<file path="config.mk">
export PLATFORM = ihp-sg13g2
export DESIGN_NAME = ml_dense_core
export DESIGN_NICKNAME = d
export VERILOG_FILES = /design/src/rtl/ml_dense_core.sv
export SDC_FILE = /design/constraint.sdc
export NUM_CORES = 1
export LEC_CHECK = 0
export BUFFER_PORTS_ARGS = -buffer_cell sg13g2_buf_4
export CAP_MARGIN = 25
export CORE_MARGIN = 24
export CORE_UTILIZATION = 40
export CTS_CLUSTER_DIAMETER = 80
export DETAILED_ROUTE_END_ITERATION = 8
export PLACE_DENSITY_LB_ADDON = 0.1
export SLEW_MARGIN = 20
export SYNTH_ARGS = -nofsm -noshare
export SYNTH_HDL_FRONTEND = slang
export SYNTH_SLANG_ARGS = --single-unit
export TNS_END_PERCENT = 5
</file>
<file path="constraint.sdc">
create_clock -name crypt_clk -period 4.06 [get_ports crypt_clk]
set_clock_uncertainty 0.15 [all_clocks]
set_input_delay 0.203 -clock crypt_clk [delete_from_list [all_inputs] [get_ports crypt_clk]]
set_output_delay 0.203 -clock crypt_clk [all_outputs]
set_load 0.02 [all_outputs]
</file>
<file path="src/rtl/ml_dense_core.sv">
// Dense-layer engine: one time-multiplexed signed MAC walks every neuron in turn,
// then publishes the whole saturated output vector in a single cycle.
module ml_dense_core #(
    parameter int pINPUTCNT   = 4,
    parameter int pOUTPUTCNT  = 4,
    parameter int pDATA_WIDTH = 8,
    parameter int pSHIFT      = 4,
    parameter int pACC_WIDTH  = 24
) (
    input  logic                                      crypt_clk,
    input  logic                                      reset,
    input  logic                                      start,
    input  logic                                      relu_en,
    input  logic [pINPUTCNT*pDATA_WIDTH-1:0]          nn_inputs,
    input  logic [pINPUTCNT*pOUTPUTCNT*pDATA_WIDTH-1:0] nn_weights,
    input  logic [pOUTPUTCNT*pDATA_WIDTH-1:0]         nn_bias,
    output logic [pOUTPUTCNT*pDATA_WIDTH-1:0]         nn_outputs,
    output logic                                      busy,
    output logic                                      done,
    output logic                                      trigger
);

    localparam int N  = pINPUTCNT;
    localparam int M  = pOUTPUTCNT;
    localparam int W  = pDATA_WIDTH;
    localparam int A  = pACC_WIDTH;
    localparam int IW = (N > 1) ? $clog2(N) : 1;
    localparam int JW = (M > 1) ? $clog2(M) : 1;

    localparam logic signed [A-1:0] MAXV = A'((1 << (W - 1)) - 1);
    localparam logic signed [A-1:0] MINV = ~MAXV;

    typedef enum logic [2:0] {IDLE, INIT, MAC, WRITE, FINISH} state_t;

    state_t                state_q, state_d;
    logic signed [W-1:0]   x_q      [N];
    logic signed [W-1:0]   w_q      [M][N];
    logic signed [W-1:0]   b_q      [M];
    logic signed [W-1:0]   result_q [M];
    logic signed [W-1:0]   out_q    [M];
    logic                  reluEn_q;
    logic signed [A-1:0]   acc_q, acc_d;
    logic [IW-1:0]         inIdx_q, inIdx_d;
    logic [JW-1:0]         neuronIdx_q, neuronIdx_d;
    logic                  done_q;
    logic                  trigger_q;

    logic                  capture;
    logic                  writeSlot;
    logic                  publish;
    logic signed [2*W-1:0] product;
    logic signed [A-1:0]   productExt;
    logic signed [A-1:0]   biasExt;
    logic signed [A-1:0]   shifted;
    logic signed [A-1:0]   clipped;
    logic signed [W-1:0]   satVal;

    // Datapath: MAC operand selection, bias alignment and the WRITE-stage rounding/clamp.
    always_comb begin
        product    = x_q[inIdx_q] * w_q[neuronIdx_q][inIdx_q];
        productExt = {{(A - 2*W){product[2*W-1]}}, product};
        biasExt    = {{(A - W){b_q[neuronIdx_q][W-1]}}, b_q[neuronIdx_q]};
        shifted    = acc_q >>> pSHIFT;
        if (reluEn_q && (shifted < 0)) begin
            clipped = '0;
        end else begin
            clipped = shifted;
        end
        if (clipped > MAXV) begin
            satVal = MAXV[W-1:0];
        end else if (clipped < MINV) begin
            satVal = MINV[W-1:0];
        end else begin
            satVal = clipped[W-1:0];
        end
    end

    always_comb begin
        state_d     = state_q;
        acc_d       = acc_q;
        inIdx_d     = inIdx_q;
        neuronIdx_d = neuronIdx_q;
        capture     = 1'b0;
        writeSlot   = 1'b0;
        publish     = 1'b0;
        case (state_q)
            IDLE: begin
                if (start) begin
                    capture     = 1'b1;
                    inIdx_d     = '0;
                    neuronIdx_d = '0;
                    state_d     = INIT;
                end
            end
            INIT: begin
                acc_d   = biasExt <<< pSHIFT;
                inIdx_d = '0;
                state_d = MAC;
            end
            MAC: begin
                acc_d = acc_q + productExt;
                if (inIdx_q == IW'(N - 1)) begin
                    state_d = WRITE;
                end else begin
                    inIdx_d = inIdx_q + IW'(1);
                end
            end
            WRITE: begin
                writeSlot = 1'b1;
                if (neuronIdx_q == JW'(M - 1)) begin
                    state_d = FINISH;
                end else begin
                    neuronIdx_d = neuronIdx_q + JW'(1);
                    state_d     = INIT;
                end
            end
            FINISH: begin
                publish = 1'b1;
                state_d = IDLE;
            end
            default: state_d = IDLE;
        endcase
    end

    // Operands are shadowed on start so the buses only need to be stable for that one cycle.
    always_ff @(posedge crypt_clk) begin
        if (reset) begin
            state_q     <= IDLE;
            acc_q       <= '0;
            inIdx_q     <= '0;
            neuronIdx_q <= '0;
            reluEn_q    <= 1'b0;
            done_q      <= 1'b0;
            trigger_q   <= 1'b0;
            for (int j = 0; j < M; j++) begin
                b_q[j]      <= '0;
                result_q[j] <= '0;
                out_q[j]    <= '0;
                for (int i = 0; i < N; i++) begin
                    w_q[j][i] <= '0;
                end
            end
            for (int i = 0; i < N; i++) begin
                x_q[i] <= '0;
            end
        end else begin
            state_q     <= state_d;
            acc_q       <= acc_d;
            inIdx_q     <= inIdx_d;
            neuronIdx_q <= neuronIdx_d;
            done_q      <= publish;
            trigger_q   <= (state_q != IDLE);
            if (capture) begin
                reluEn_q <= relu_en;
                for (int i = 0; i < N; i++) begin
                    x_q[i] <= nn_inputs[i*W +: W];
                end
                for (int j = 0; j < M; j++) begin
                    b_q[j] <= nn_bias[j*W +: W];
                    for (int i = 0; i < N; i++) begin
                        w_q[j][i] <= nn_weights[(j*N + i)*W +: W];
                    end
                end
            end
            if (writeSlot) begin
                result_q[neuronIdx_q] <= satVal;
            end
            // The visible vector flips all at once so a readback never sees a mix of runs.
            if (publish) begin
                for (int j = 0; j < M; j++) begin
                    out_q[j] <= result_q[j];
                end
            end
        end
    end

    always_comb begin
        nn_outputs = '0;
        for (int j = 0; j < M; j++) begin
            nn_outputs[j*W +: W] = out_q[j];
        end
    end

    assign busy    = (state_q != IDLE);
    assign done    = done_q;
    assign trigger = trigger_q;

endmodule

</file>
## Yosys cells after proc, flatten, opt, wreduce, memory -nomap -nowiden

Memories as Yosys holds them, arrays and structs flattened. A register that Yosys moved wholly into a read port is not among the register bits.
Index checks and enable logic that the tools add are counted.

- Add/sub/neg operators: 3
- Multipliers: 1
- Magnitude comparators: 4
- Equal/unequal tests: 10
- Muxes and demuxes: 68
- Bitwise gates (word level): 29
- Reductions and logical operators: 10

Operator list:

| operator | number |
|---|---|
| two-way mux 8 bit | 33 |
| case mux 24 bit (2 select lines) | 1 |
| bitwise OR 1 bit | 28 |
| adder 24 x 16 -> 24 bit | 1 |
| greater-than comparator 24 x 8 -> 1 bit (second input constant) | 1 |
| less-than comparator 24 x 8 -> 1 bit (second input constant) | 1 |
| two-way mux 24 bit | 1 |
| less-than comparator 20 x 1 -> 1 bit (second input constant) | 1 |
| two-way mux 2 bit | 10 |
| binary-select mux 8 bit (select 2 bit) | 1 |
| multiplier 8 x 8 -> 16 bit | 1 |
| two-way mux 1 bit | 16 |
| case mux 3 bit (4 select lines) | 1 |
| two-way mux 3 bit | 3 |
| inequality test 2 bit (second input constant) | 4 |
| OR reduction 8 bit | 1 |
| == test 3 x 2 -> 1 bit (second input constant) | 2 |
| case mux 2 bit (3 select lines) | 1 |
| AND reduction 3 bit | 2 |
| nonzero test 3 bit | 2 |
| adder 2 x 1 -> 2 bit (second input constant) | 2 |
| == test 2 bit (second input constant) | 2 |
| case mux 2 bit (2 select lines) | 1 |
| nonzero test 2 bit | 2 |
| other kinds (7) | 7 |

- Flip-flop bits (word level): 34
- Memory bits (writable): 256
- Output and inout bits: 35
- Word-level logic and storage cells: 137
- Memories kept: 5

Memory list:

| name | depth | width | rd ports | clocked after memory_dff | wr ports | line | text |
|---|---|---|---|---|---|---|---|
| w_q | 4 | 32 | 1 | 1 | 4 | 37 | `logic signed [W-1:0] w_q [M][N];` |
| b_q | 4 | 8 | 1 | 1 | 4 | 38 | `logic signed [W-1:0] b_q [M];` |
| out_q | 4 | 8 | 4 | 0 | 4 | 40 | `logic signed [W-1:0] out_q [M];` |
| result_q | 4 | 8 | 4 | 0 | 4 | 39 | `logic signed [W-1:0] result_q [M];` |
| x_q | 4 | 8 | 1 | 1 | 4 | 36 | `logic signed [W-1:0] x_q [N];` |

## Longest topological paths before layout

Gate-level depths: netlist of the first run.

- Depth in word-level cells: 7
- Depth in mapped cells: 31
- Depth with buffers taken out: 22

## Worst setup path after synthesis of the first run

Ideal clock, no wire load.

- Kind: register to register
- From: register (tool-made name)
- To: register acc_q[23]
- Setup time: 0.119 ns
- Arrival time: 3.333 ns
- Path slack: 0.458 ns
- Cell stages (with the launch flop): 27
- Path through: dfrbpq_1 buf_4 buf_16 buf_4 mux4_1 mux4_1 buf_2 xnor2_1 mux2_1 a221oi_1 o21ai_1 buf_1 and3_1 or4_1 o21ai_1 a22oi_1 buf_2 nand2b_1 a221oi_1 a221oi_1 a21oi_2 nor3_2 nor3_2 a21oi_2 or4_1 a21oi_1 nand3b_1

RTL lines:

| item | line | text |
|---|---|---|
| end signal: assignment | 129 | `acc_q <= '0;` |
| end signal: assignment | 148 | `acc_q <= acc_d;` |
| end: declaration | 42 | `logic signed [A-1:0] acc_q, acc_d;` |

==> results of run 1 <==
## repair_timing
item,CTS,global route
endpoints found under the hold margin,197,0
pin swaps,19,67
setup buffers,27,42
endpoints found under the setup margin,10,14
gates resized for setup,9,44
hold buffers,195,0
## tightest hold or removal path, cell delays in order, from the launching register on
cell	delay, ns
dfrbpq_1	0.17
nand2_1	0.03
a21oi_1	0.05
## cells in the final DEF (no fill, tap or decap), types with 32 or more instances in the layout
master | netlist | layout
mux2_1 | 60 | 57
a22oi_1 | 87 | 87
and2_1 | 47 | 45
buf_4 | 18 | 238
o21ai_1 | 162 | 162
inv_1 | 91 | 92
tiehi | 1 | 294
nand2_1 | 518 | 517
nor3_1 | 34 | 32
nand3_1 | 51 | 51
buf_16 | 5 | 53
dlygate4sd3_1 | 0 | 195
a21oi_1 | 305 | 299
xor2_1 | 68 | 68
buf_2 | 32 | 46
nand2b_1 | 53 | 52
buf_1 | 211 | 381
nor2_1 | 172 | 166
xnor2_1 | 124 | 124
dfrbpq_1 | 294 | 293
## flip-flops by register name (all words and copies together) (netlist names), named ones only
register	flops
w_q	128
done	1
out_q	32
result_q	32
b_q	32
reluEn_q	1
inIdx_q	2
neuronIdx_q	2
state_q	3
x_q	32
acc_q	24
trigger	1
## per-layer routing
metal / track usage / vias to the layer above
Metal1: - / 10500
Metal2: 0.241 / 9100
Metal3: 0.162 / 453
Metal4: 0.00200 / 0
Metal5: 0 / -
## logic make-up (layout without fill, tap and decap cells)
group                     count (synthesis)  after routing
AOI/OAI and AO/OA                       615            615
buffers and inverters                   368           1020
muxes                                    82             82
and+or+nand+nor                        1029           1029
DFF                                     294            294
xor gates and xnor gates                192            192
other                                     1            294
## area by class of cell
cell class,instances,area (um2),share of cell area
Multi-Input combinational cell,1918,19400,0.396
Sequential cell,294,14400,0.294
Timing Repair Buffer,872,10100,0.207
Clock buffer,51,2310,0.0473
Tie cell,294,2130,0.0436
Inverter,94,517,0.0106
Clock inverter,3,23.6,0.000482
## stage by stage
step	hold WS, ns	setup TNS, ns	cells	util
finish	0.145	0	3526	0.542
CTS	0.145	0	3485	0.535
global placement	0.136	0	3208	0.471
global route	0.160	-1.04	3526	0.542
detailed placement	0.141	-0.881	3209	0.471
floorplan	0.127	0	2874	-
## worst paths after layout
kind,from,end,slack (ns),cells past startpoint
max reg2reg,register,acc_q[23]$_SDFFE_PP0P_,0.08,26
min,w_q[0][0]$_SDFFCE_PN0P_,w_q[0][0]$_SDFFCE_PN0P_,0.15,2
max,register,acc_q[23]$_SDFFE_PP0P_,0.08,26
min reg2reg,w_q[0][0]$_SDFFCE_PN0P_,w_q[0][0]$_SDFFCE_PN0P_,0.15,2
## power by group
group | internal, mW | total [mW] | switching [mW]
registers | 4.33 | 4.50 | 0.167
clock network | 1.83 | 2.74 | 0.907
logic | 1.35 | 3.23 | 1.88
==> results by group, run 1 <==
Setup path
  • WP buf/inv: 5
  • Data arrival, critical path: 3.99 ns
  • CP peak stage delay: 0.29 ns
  • Crit Path Max Fanout: 8
  • Nature of the critical path endpoint: register
  • Required time worst endpoint: 4.07 ns
  • Worst setup SP type: register
  • CP max-delay cell: mux4_1
  • Worst path top cell family by delay: simple AND/OR/NAND/NOR gates
  • Crit path kind: register to register

Timing
  • Period minus WS final: 3.98 ns
  • Period utilisation layout: 0.981
  • Final setup fails: 0
  • Worst-margin pin slew: roughly 0.59 ns
  • Fmax: around 250 MHz
  • Final hold violations: 0
  • RSZ-0062 raised after global routing: yes
  • Slew headroom: 0.765
  • Max-fanout violation count: 0
  • Final worst setup slack: 0.0785 ns
  • Pins over their slew limit: 0

Die
  • # IOs: 231
  • Die area: roughly 120,000 um2
  • Die Wd: 351 um
  • Starting Density: 0.406
  • Die H: 351 um
  • Row cnt: a little under 80
  • Well Taps: 0
  • Area of the core: 90,300 um2

Global routing
  • Antenna violations before repair: 0
  • Tot GR Track Use: 0.0993
  • First-pass GRT wire length: 143,000 um
  • Vias in the first global route: roughly 20,000
  • Total gr overflow: 0
  • Pin count of the biggest net entering global routing: 9

Yosys
  • Unique masters post-synth: 39
  • Largest cells by area after synthesis: dfrbpq_1 39%, nand2_1 10%, a21oi_1 7.5%
  • XOR/XNOR share of the synthesized area: 0.0760
  • Post-synthesis compound-gate area fraction: 0.164
  • Main combinational cell family by area after synthesis: simple AND/OR/NAND/NOR gates
  • Most frequent cell after synthesis: nand2_1
  • Area of the mapped netlist: 36,700 um2
  • Mean Syn Cell Area: 14.2 um2
  • Simple logic cell fraction of the synthesized area: 0.232
  • Synthesized flop and latch total: 294
  • Ys Warns: 1
  • Sequential share of the synthesized area: 0.393
  • Multiplexer share of the synthesized area: 0.0526
  • Synth area leader: dfrbpq_1
  • Synth Flop Type: dfrbpq_1
  • Top-area cell type share of the netlist area: 0.393
  • Synthesized instance count: 2,581
  • Post-synth top cells: 518 x nand2_1, 305 x a21oi_1, 294 x dfrbpq_1

Pwr
  • P_leak: 2890 nW
  • Pwr dens: 214 nW/um2
  • Peak supply drop: 8.34 mV
  • Overall Power: between 10 and 15 mW

Final layout
  • Post-layout nets: around 3,700
  • Final Cell Area: 48,900 um2
  • Area delta synth->final: 33.5%
  • Antenna Cells: 0
  • Layout filler cell count: 5,103
  • Share of cells above drive strength 1: 0.114

Placement
  • Gp weighted congestion: 0.555
  • HPWL after DPL: 75,800 um
  • # port buffers: 230
  • Area after DPL: about 43,000 um2
  • Pre-CTS setup slack: -0.169 ns

Hold path
  • Tightest Hold Check Type: register to register

Clocking
  • Clock sinks: 294
  • Clock buffer depth: 3
  • Clock Latency Late Sink: between 0.2 and 0.3 ns
  • CTS tree: done
  • CTS root buffer: buf_16
  • Clock slew at reported path FFs: 0.03 ns
  • H-Tree Depth: 3
  • TritonCTS Buffers: 48

Detailed routing
  • Via count: 20,100
  • DRT Wirelength: 94,400 um
  • DR WL/cell: approximately 27 um
  • Post-DRT Antenna Nets: 0
  • Top layer in use: Metal4
  • Initial DRC Count: 1,090
  • Vias/cell: 5.69
  • Drt drc: 0
  • WL Metal2: 48,900 um
  • DR pass1 iterations: 5
  • Metal3 routed WL: 42,300 um
  • WL Metal4: 3240 um

Run
  • Number of max-cap violations: 0

Status
  • Status: finished, final reports clean
Power figures use the tool's default switching activity.
==> run 2: changes to the inputs <==
--- a/config.mk
+++ b/config.mk
@@ -7,6 +7,7 @@
 export LEC_CHECK = 0
 export BUFFER_PORTS_ARGS = -buffer_cell sg13g2_buf_4
 export CAP_MARGIN = 25
+export CORE_ASPECT_RATIO = 0.75
 export CORE_MARGIN = 24
 export CORE_UTILIZATION = 40
 export CTS_CLUSTER_DIAMETER = 80
==> run 2 against run 1 <==
Compared with the run above:
- the run now ends with max-fanout violations unresolved
- sequential power barely moved
- critical path depth rose by 5
- clock-buffer cell count rose by 11
- die area rose by 0.25%
- total power rose by 6.6%
- via count rose by 1.5%
- final cell count rose by 5.2%
- wire length rose by 4.0%
- combinational power rose by 7.7%
- global-route usage rose by 0.19 points
- setup slack got worse by 0.038 ns
- critical endpoint unchanged
- largest power group unchanged
==> results by group, run 2 (same netlist as run 1, synthesis figures left out) <==
Die
  • Die H: 310 um (was 351 um)
  • Area of the core: 89,800 um2 (was 90,300 um2)
  • # IOs: 231 (unchanged)
  • Well Taps: 0 (unchanged)
  • Die Wd: 398 um (was 351 um)
  • Starting Density: 0.408 (was 0.406)
  • Row cnt: 68 (was 79)
  • Die area: 123,000 um2 (about the same)

Final layout
  • Post-layout nets: 3,890 (was 3,718)
  • Max reg flops: 128 (unchanged)
  • Fin cells: 3,709 (was 3,526)
  • Most frequent cells in the layout: 516 x nand2_1, 511 x buf_1, 298 x a21oi_1, 294 x tiehi, 292 x dfrbpq_1 (was 517 x nand2_1, 381 x buf_1, 299 x a21oi_1, 294 x tiehi, 293 x dfrbpq_1)
  • Area delta synth->final: 39.0% (was 33.5%)
  • Layout filler cell count: 4,883 (was 5,103)
  • Most common cell after layout, fill and taps aside: nand2_1 (unchanged)
  • Biggest register: w_q (unchanged)
  • Area of the multi-input gates: 19,500 um2 (was 19,400 um2)
  • Sequential cell area: 14,400 um2 (about the same)
  • Share of cells above drive strength 1: 0.129 (was 0.114)

Timing
  • Final hold violations: 0 (unchanged)
  • Worst-margin pin slew: 0.622 ns (was 0.590 ns)
  • Period utilisation layout: 0.990 (was 0.981)
  • Fmax: 249 MHz (was 251 MHz)
  • Max-fanout violation count: 1 (was 0)
  • Period minus WS final: 4.02 ns (was 3.98 ns)
  • RSZ-0062 raised after global routing: yes (unchanged)
  • Pins over their slew limit: 0 (unchanged)
  • Final setup fails: 0 (unchanged)
  • Hold slack: 0.0980 ns (was 0.145 ns)
  • Slew headroom: 0.752 (was 0.765)

Clocking
  • H-Tree Depth: 3 (unchanged)
  • TritonCTS Buffers: 50 (was 48)
  • Clock sinks: 294 (unchanged)
  • Clock Latency Late Sink: 0.28 ns (about the same)
  • CTS tree: done (unchanged)
  • CTS root buffer: buf_16 (unchanged)
  • Clock slew at reported path FFs: 0.02 ns (was 0.03 ns)
  • Clock buffer depth: 3 (unchanged)

Detailed routing
  • Metal3 routed WL: 49,500 um (was 42,300 um)
  • Initial DRC Count: 1,168 (was 1,090)
  • Post-DRT Antenna Nets: 0 (unchanged)
  • Vias/cell: 5.49 (was 5.69)
  • WL Metal4: 1990 um (was 3240 um)
  • DR WL/cell: 26.5 um (was 26.8 um)
  • Drt drc: 0 (unchanged)
  • Via count: 20,400 (was 20,100)
  • DR pass1 iterations: 5 (unchanged)
  • DRT Wirelength: 98,200 um (was 94,400 um)
  • WL Metal2: 46,600 um (was 48,900 um)

Setup path
  • Most common cell on crit path: buf_2
  • Crit Path Max Fanout: 8 (unchanged)
  • Required time worst endpoint: 4.07 ns (about the same)
  • Nature of the critical path endpoint: register (unchanged)
  • WP buf/inv: 9 (was 5)
  • Worst setup SP type: register (unchanged)
  • CP max-delay cell: or4_1 (was mux4_1)
  • Worst path top cell family by delay: simple AND/OR/NAND/NOR gates (unchanged)
  • CP peak stage delay: 0.24 ns (was 0.29 ns)
  • Crit path kind: register to register (unchanged)
  • Data arrival, critical path: 4.03 ns (was 3.99 ns)

Global routing
  • First-pass GRT wire length: 148,000 um (was 143,000 um)
  • Total gr overflow: 0 (unchanged)
  • Tot GR Track Use: 0.101 (was 0.0993)
  • Antenna violations before repair: 0 (unchanged)
  • Vias in the first global route: 21,100 (was 20,400)
  • Pin count of the biggest net entering global routing: 9 (unchanged)

Placement
  • Gp weighted congestion: 0.526 (was 0.555)
  • Placed Cells: 3,383 (was 3,209)
  • # port buffers: 230 (unchanged)
  • HPWL after DPL: 79,200 um (was 75,800 um)

Hold path
  • Tightest Hold Check Type: input pin to register (was register to register)

Pwr
  • Peak supply drop: 5.92 mV (was 8.34 mV)
  • Pwr dens: 219 nW/um2 (was 214 nW/um2)
  • P_leak: 2780 nW (was 2890 nW)

Status
  • Status: complete, but fails checks (was finished, final reports clean)
  • Failing checks: max-fanout violations

Run
  • Number of max-cap violations: 0 (unchanged)
run 2: timing repair:
item                                    CTS  global route
hold buffers                            194             0
endpoints found under the setup margin    3            15
gates resized for setup                  10            80
setup buffers                            12            53
pin swaps                                11            86
endpoints found under the hold margin   194             0
run 2: final timing paths:
path	startpoint	end	slack [ns]	cells past startpoint
worst min-delay path	reset	neuronIdx_q[0]$_SDFFE_PP0P_	0.1	3
worst min register to register	x_q[1][7]$_SDFFCE_PN0P_	x_q[1][7]$_SDFFCE_PN0P_	0.14	2
worst max register to register	register	acc_q[23]$_SDFFE_PP0P_	0.04	31
worst max-delay path	register	acc_q[23]$_SDFFE_PP0P_	0.04	31
run 2: report_power, final:
| group | switching [mW] | total (mW) | internal [mW] |
|---|---|---|---|
| logic | 1.98 | 3.48 | 1.50 |
| clock network | 0.976 | 3.18 | 2.20 |
| registers | 0.172 | 4.51 | 4.33 |
run 2: worst min-delay path, delay by kind of cell:
kind	cells	cell delay, ns
buffers and inverters	2	0.23
AND/OR/NAND/NOR	1	0.06
run 2: layout make-up:
type	count	area share
diodes	1	0.000107
clock buffers	62	0.0548
clock inverters	4	0.000570
inverters	94	0.0101
multi-input cells	1918	0.382
flip-flops and latches	294	0.283
tie cells	294	0.0419
repair buffers	1042	0.227
run 2: through the flow:
step | setup TNS, ns | total power, mW | utilization | setup WS [ns] | instance area, um2
floorplan | 0 | 6.53 | - | 0.458 | 38800
global placement | 0 | 7.68 | 0.490 | 0.0390 | 44000
detailed placement | -0.0644 | 7.73 | 0.490 | -0.0565 | 44000
CTS | 0 | 11.1 | 0.559 | 0.00659 | 50200
global route | -1.34 | 11.7 | 0.567 | -0.187 | 51000
finish | 0 | 11.2 | 0.567 | 0.0403 | 51000
run 2: metal layers:
| layer | part of all wire | GRT usage | vias to the layer above |
|---|---|---|---|
| Metal1 | - | - | 10900 |
| Metal2 | 0.47 | 0.218 | 9144 |
| Metal3 | 0.50 | 0.187 | 347 |
| Metal4 | 0.020 | 0.00202 | 12 |
| Metal5 | 0.0012 | 0 | - |
==> run 3: changes to the inputs <==
--- a/config.mk
+++ b/config.mk
@@ -5,6 +5,7 @@
 export SDC_FILE = /design/constraint.sdc
 export NUM_CORES = 1
 export LEC_CHECK = 0
+export ABC_AREA = 1
 export BUFFER_PORTS_ARGS = -buffer_cell sg13g2_buf_4
 export CAP_MARGIN = 25
 export CORE_ASPECT_RATIO = 0.75
==> run 3 against run 2 <==
Compared with the run above:
- the flow finishes with violations (negative setup slack)
- die area decreased by 4.7%
- maximum frequency is 2.5% lower
- sequential cell count is the same
- synthesized cell count grew 0.54%
- final cell count is 0.57% higher
- via count down 7.7%
- largest power group unchanged
- global-route usage fell by 0.59 points
- final area shrank 5.7%
- sequential power is 4.4% lower
- highest routed layer unchanged
- sequential share of layout area increased by 1.7 points
==> results by group, run 3 <==
Final layout
  • Share of cells above drive strength 1: 0.148 (was 0.129)
  • Area of the multi-input gates: 16,500 um2 (was 19,500 um2)
  • Antenna Cells: 0 (was 1)
  • Fin util: 0.568 (was 0.567)
  • Biggest register: w_q (unchanged)
  • Most frequent cells in the layout: 545 x nand2_1, 453 x buf_1, 357 x inv_1, 353 x o21ai_1, 294 x tiehi (was 516 x nand2_1, 511 x buf_1, 298 x a21oi_1, 294 x tiehi, 292 x dfrbpq_1)
  • Final Cell Area: 48,100 um2 (was 51,000 um2)
  • Layout filler cell count: 4,773 (was 4,883)
  • Max reg flops: 128 (unchanged)
  • Sequential cell area: 14,400 um2 (unchanged)
  • Area delta synth->final: 38.7% (was 39.0%)
  • Post-layout nets: 3,921 (was 3,890)
  • Fin cells: 3,730 (was 3,709)
  • Most common cell after layout, fill and taps aside: nand2_1 (unchanged)

Timing
  • Period utilisation layout: 1.02 (was 0.990)
  • Pins over their slew limit: 0 (unchanged)
  • Period minus WS final: 4.12 ns (was 4.02 ns)
  • Fin Setup TNS: -0.103 ns (was 0 ns)
  • Slew headroom: 0.786 (was 0.752)
  • Final setup fails: 3 (was 0)
  • Final worst setup slack: -0.0645 ns (was 0.0403 ns)
  • Fmax: 242 MHz (was 249 MHz)
  • Final hold violations: 0 (unchanged)
  • RSZ-0062 raised after global routing: yes (unchanged)
  • Worst-margin pin slew: 0.537 ns (was 0.622 ns)
  • Max-fanout violation count: 0 (was 1)
  • Hold slack: 0.0838 ns (was 0.0980 ns)

Global routing
  • Pin count of the biggest net entering global routing: 9 (unchanged)
  • Tot GR Track Use: 0.0953 (was 0.101)
  • Vias in the first global route: 19,800 (was 21,100)
  • Antenna violations before repair: 0 (unchanged)
  • Total gr overflow: 0 (unchanged)
  • First-pass GRT wire length: 133,000 um (was 148,000 um)

Placement
  • # port buffers: 230 (unchanged)
  • Placed Cells: 3,439 (was 3,383)
  • Area after DPL: 41,900 um2 (was 44,000 um2)
  • HPWL after DPL: 69,400 um (was 79,200 um)
  • Gp weighted congestion: 0.501 (was 0.526)
  • Pre-CTS setup slack: -0.109 ns (was -0.0565 ns)

Detailed routing
  • Initial DRC Count: 834 (was 1,168)
  • WL Metal2: 44,100 um (was 46,600 um)
  • DRT Wirelength: 87,000 um (was 98,200 um)
  • WL Metal4: 1920 um (was 1990 um)
  • DR WL/cell: 23.3 um (was 26.5 um)
  • Drt drc: 0 (unchanged)
  • Metal3 routed WL: 40,900 um (was 49,500 um)
  • Post-DRT Antenna Nets: 0 (unchanged)
  • Top layer in use: Metal5 (unchanged)
  • Vias/cell: 5.04 (was 5.49)
  • Via count: 18,800 (was 20,400)
  • DR pass1 iterations: 4 (was 5)

Yosys
  • Most frequent cell after synthesis: nand2_1 (unchanged)
  • Area of the mapped netlist: 34,600 um2 (was 36,700 um2)
  • Top-area cell type share of the netlist area: 0.416 (was 0.393)
  • Synth area leader: dfrbpq_1 (unchanged)
  • Post-synth top cells: 566 x nand2_1, 356 x inv_1, 353 x o21ai_1 (was 518 x nand2_1, 305 x a21oi_1, 294 x dfrbpq_1)
  • Synthesized flop and latch total: 294 (unchanged)
  • Mean Syn Cell Area: 13.3 um2 (was 14.2 um2)
  • Sequential share of the synthesized area: 0.416 (was 0.393)
  • Ys Warns: 1 (unchanged)
  • Largest cells by area after synthesis: dfrbpq_1 42%, nand2_1 12%, o21ai_1 9.2% (was dfrbpq_1 39%, nand2_1 10%, a21oi_1 7.5%)
  • Unique masters post-synth: 34 (was 39)
  • Synthesized instance count: 2,595 (was 2,581)
  • Synth Flop Type: dfrbpq_1 (unchanged)

Setup path
  • Crit path kind: register to register (unchanged)
  • Nature of the critical path endpoint: register (unchanged)
  • FF-to-FF End: acc_q[9]$_SDFFE_PP0P_ (was acc_q[23]$_SDFFE_PP0P_)
  • Most common cell on crit path: buf_1 (was buf_2)
  • Required time worst endpoint: 4.03 ns (was 4.07 ns)
  • Worst setup SP type: register (unchanged)
  • Worst path top cell family by delay: simple AND/OR/NAND/NOR gates (unchanged)
  • CP max-delay cell: dfrbpq_2 (was or4_1)
  • Data arrival, critical path: 4.09 ns (was 4.03 ns)
  • Critical path depth in cells: 44 (was 31)
  • R2R Setup Slk: -0.06 ns (was 0.04 ns)
  • Worst r2r path cells: 44 (was 31)
  • CP peak stage delay: 0.21 ns (was 0.24 ns)
  • WP buf/inv: 22 (was 9)
  • Crit Path Max Fanout: 8 (unchanged)

Die
  • Area of the core: 84,700 um2 (was 89,800 um2)
  • Starting Density: 0.409 (was 0.408)
  • Well Taps: 0 (unchanged)
  • # IOs: 231 (unchanged)
  • Row cnt: 66 (was 68)
  • Die area: 117,000 um2 (was 123,000 um2)
  • Die H: 303 um (was 310 um)
  • Die Wd: 388 um (was 398 um)

Pwr
  • P_leak: 2600 nW (was 2780 nW)
  • Peak supply drop: 13.1 mV (was 5.92 mV)
  • Pwr dens: 195 nW/um2 (was 219 nW/um2)
  • Overall Power: 9.39 mW (was 11.2 mW)

Status
  • Failing checks: negative setup slack (was max-fanout violations)
  • Status: complete, but fails checks (unchanged)

Hold path
  • Hold EP: state_q[0]$_SDFFE_PP0P_ (was neuronIdx_q[0]$_SDFFE_PP0P_)
  • Hold path start: start (was reset)
  • WHS Path Cells: 4 (was 3)
  • Tightest Hold Check Type: input pin to register (unchanged)

Run
  • Number of max-cap violations: 0 (unchanged)

Clocking
  • H-Tree Depth: 3 (unchanged)
  • Clock buffer depth: 3 (unchanged)
  • Clock sinks: 294 (unchanged)
  • CTS tree: done (unchanged)
  • Clock Latency Late Sink: 0.27 ns (was 0.28 ns)
  • CTS root buffer: buf_16 (unchanged)
  • TritonCTS Buffers: 48 (was 50)
  • Clock slew at reported path FFs: 0.03 ns (was 0.02 ns)
## run 3: routing by layer
| layer | up-vias | track usage |
|---|---|---|
| Metal1 | 10400 | - |
| Metal5 | - | 0 |
| Metal2 | 8196 | 0.217 |
| Metal4 | 4 | 0.00134 |
| Metal3 | 243 | 0.167 |
## run 3: final cells by class
| type | count | area share |
|---|---|---|
| Sequential cell | 294 | 0.300 |
| Clock buffer | 52 | 0.0486 |
| Timing Repair Buffer | 929 | 0.220 |
| Multi-Input combinational cell | 1783 | 0.343 |
| Tie cell | 294 | 0.0444 |
| Inverter | 375 | 0.0440 |
| Clock inverter | 3 | 0.000378 |
## run 3: kinds of logic after synthesis
logic type | after synthesis | synth area share
xor+xnor | 152 | 0.0637
simple gates | 1075 | 0.255
flops | 294 | 0.416
buf+inv | 517 | 0.114
compound gates | 556 | 0.152
other cells | 1 | 0.000210
## run 3: what timing repair did
| action | CTS | global route |
|---|---|---|
| setup buffers | 6 | 36 |
| endpoints found under the setup margin | 4 | 9 |
| pin swaps | 21 | 67 |
| resized for setup | 16 | 55 |
| endpoints found under the hold margin | 194 | 0 |
| hold buffers | 194 | 0 |
## run 3: worst reg2reg max path: cells and delay by family (launching register included)
family / cells / stage delay (ns)
flip-flops: 1 / 0.21
AND/OR/NAND/NOR: 19 / 1.69
AO/OA/AOI/OAI: 3 / 0.31
buffers and inverters: 22 / 1.61
## run 3: worst max-delay path by stage
stage                        start                     end
after floorplan           register  acc_q[22]$_SDFFE_PP0P_
after global placement    register  acc_q[23]$_SDFFE_PP0P_
after detailed placement  register  acc_q[23]$_SDFFE_PP0P_
after CTS                 register  acc_q[22]$_SDFFE_PP0P_
after global routing      register   acc_q[9]$_SDFFE_PP0P_
final                     register   acc_q[9]$_SDFFE_PP0P_
## run 3: power by group
| part | internal, mW | switching (mW) | total (mW) |
|---|---|---|---|
| Sequential | 4.23 | 0.0828 | 4.31 |
| Combinational | 1.04 | 1.26 | 2.30 |
| Clock | 1.85 | 0.919 | 2.77 |
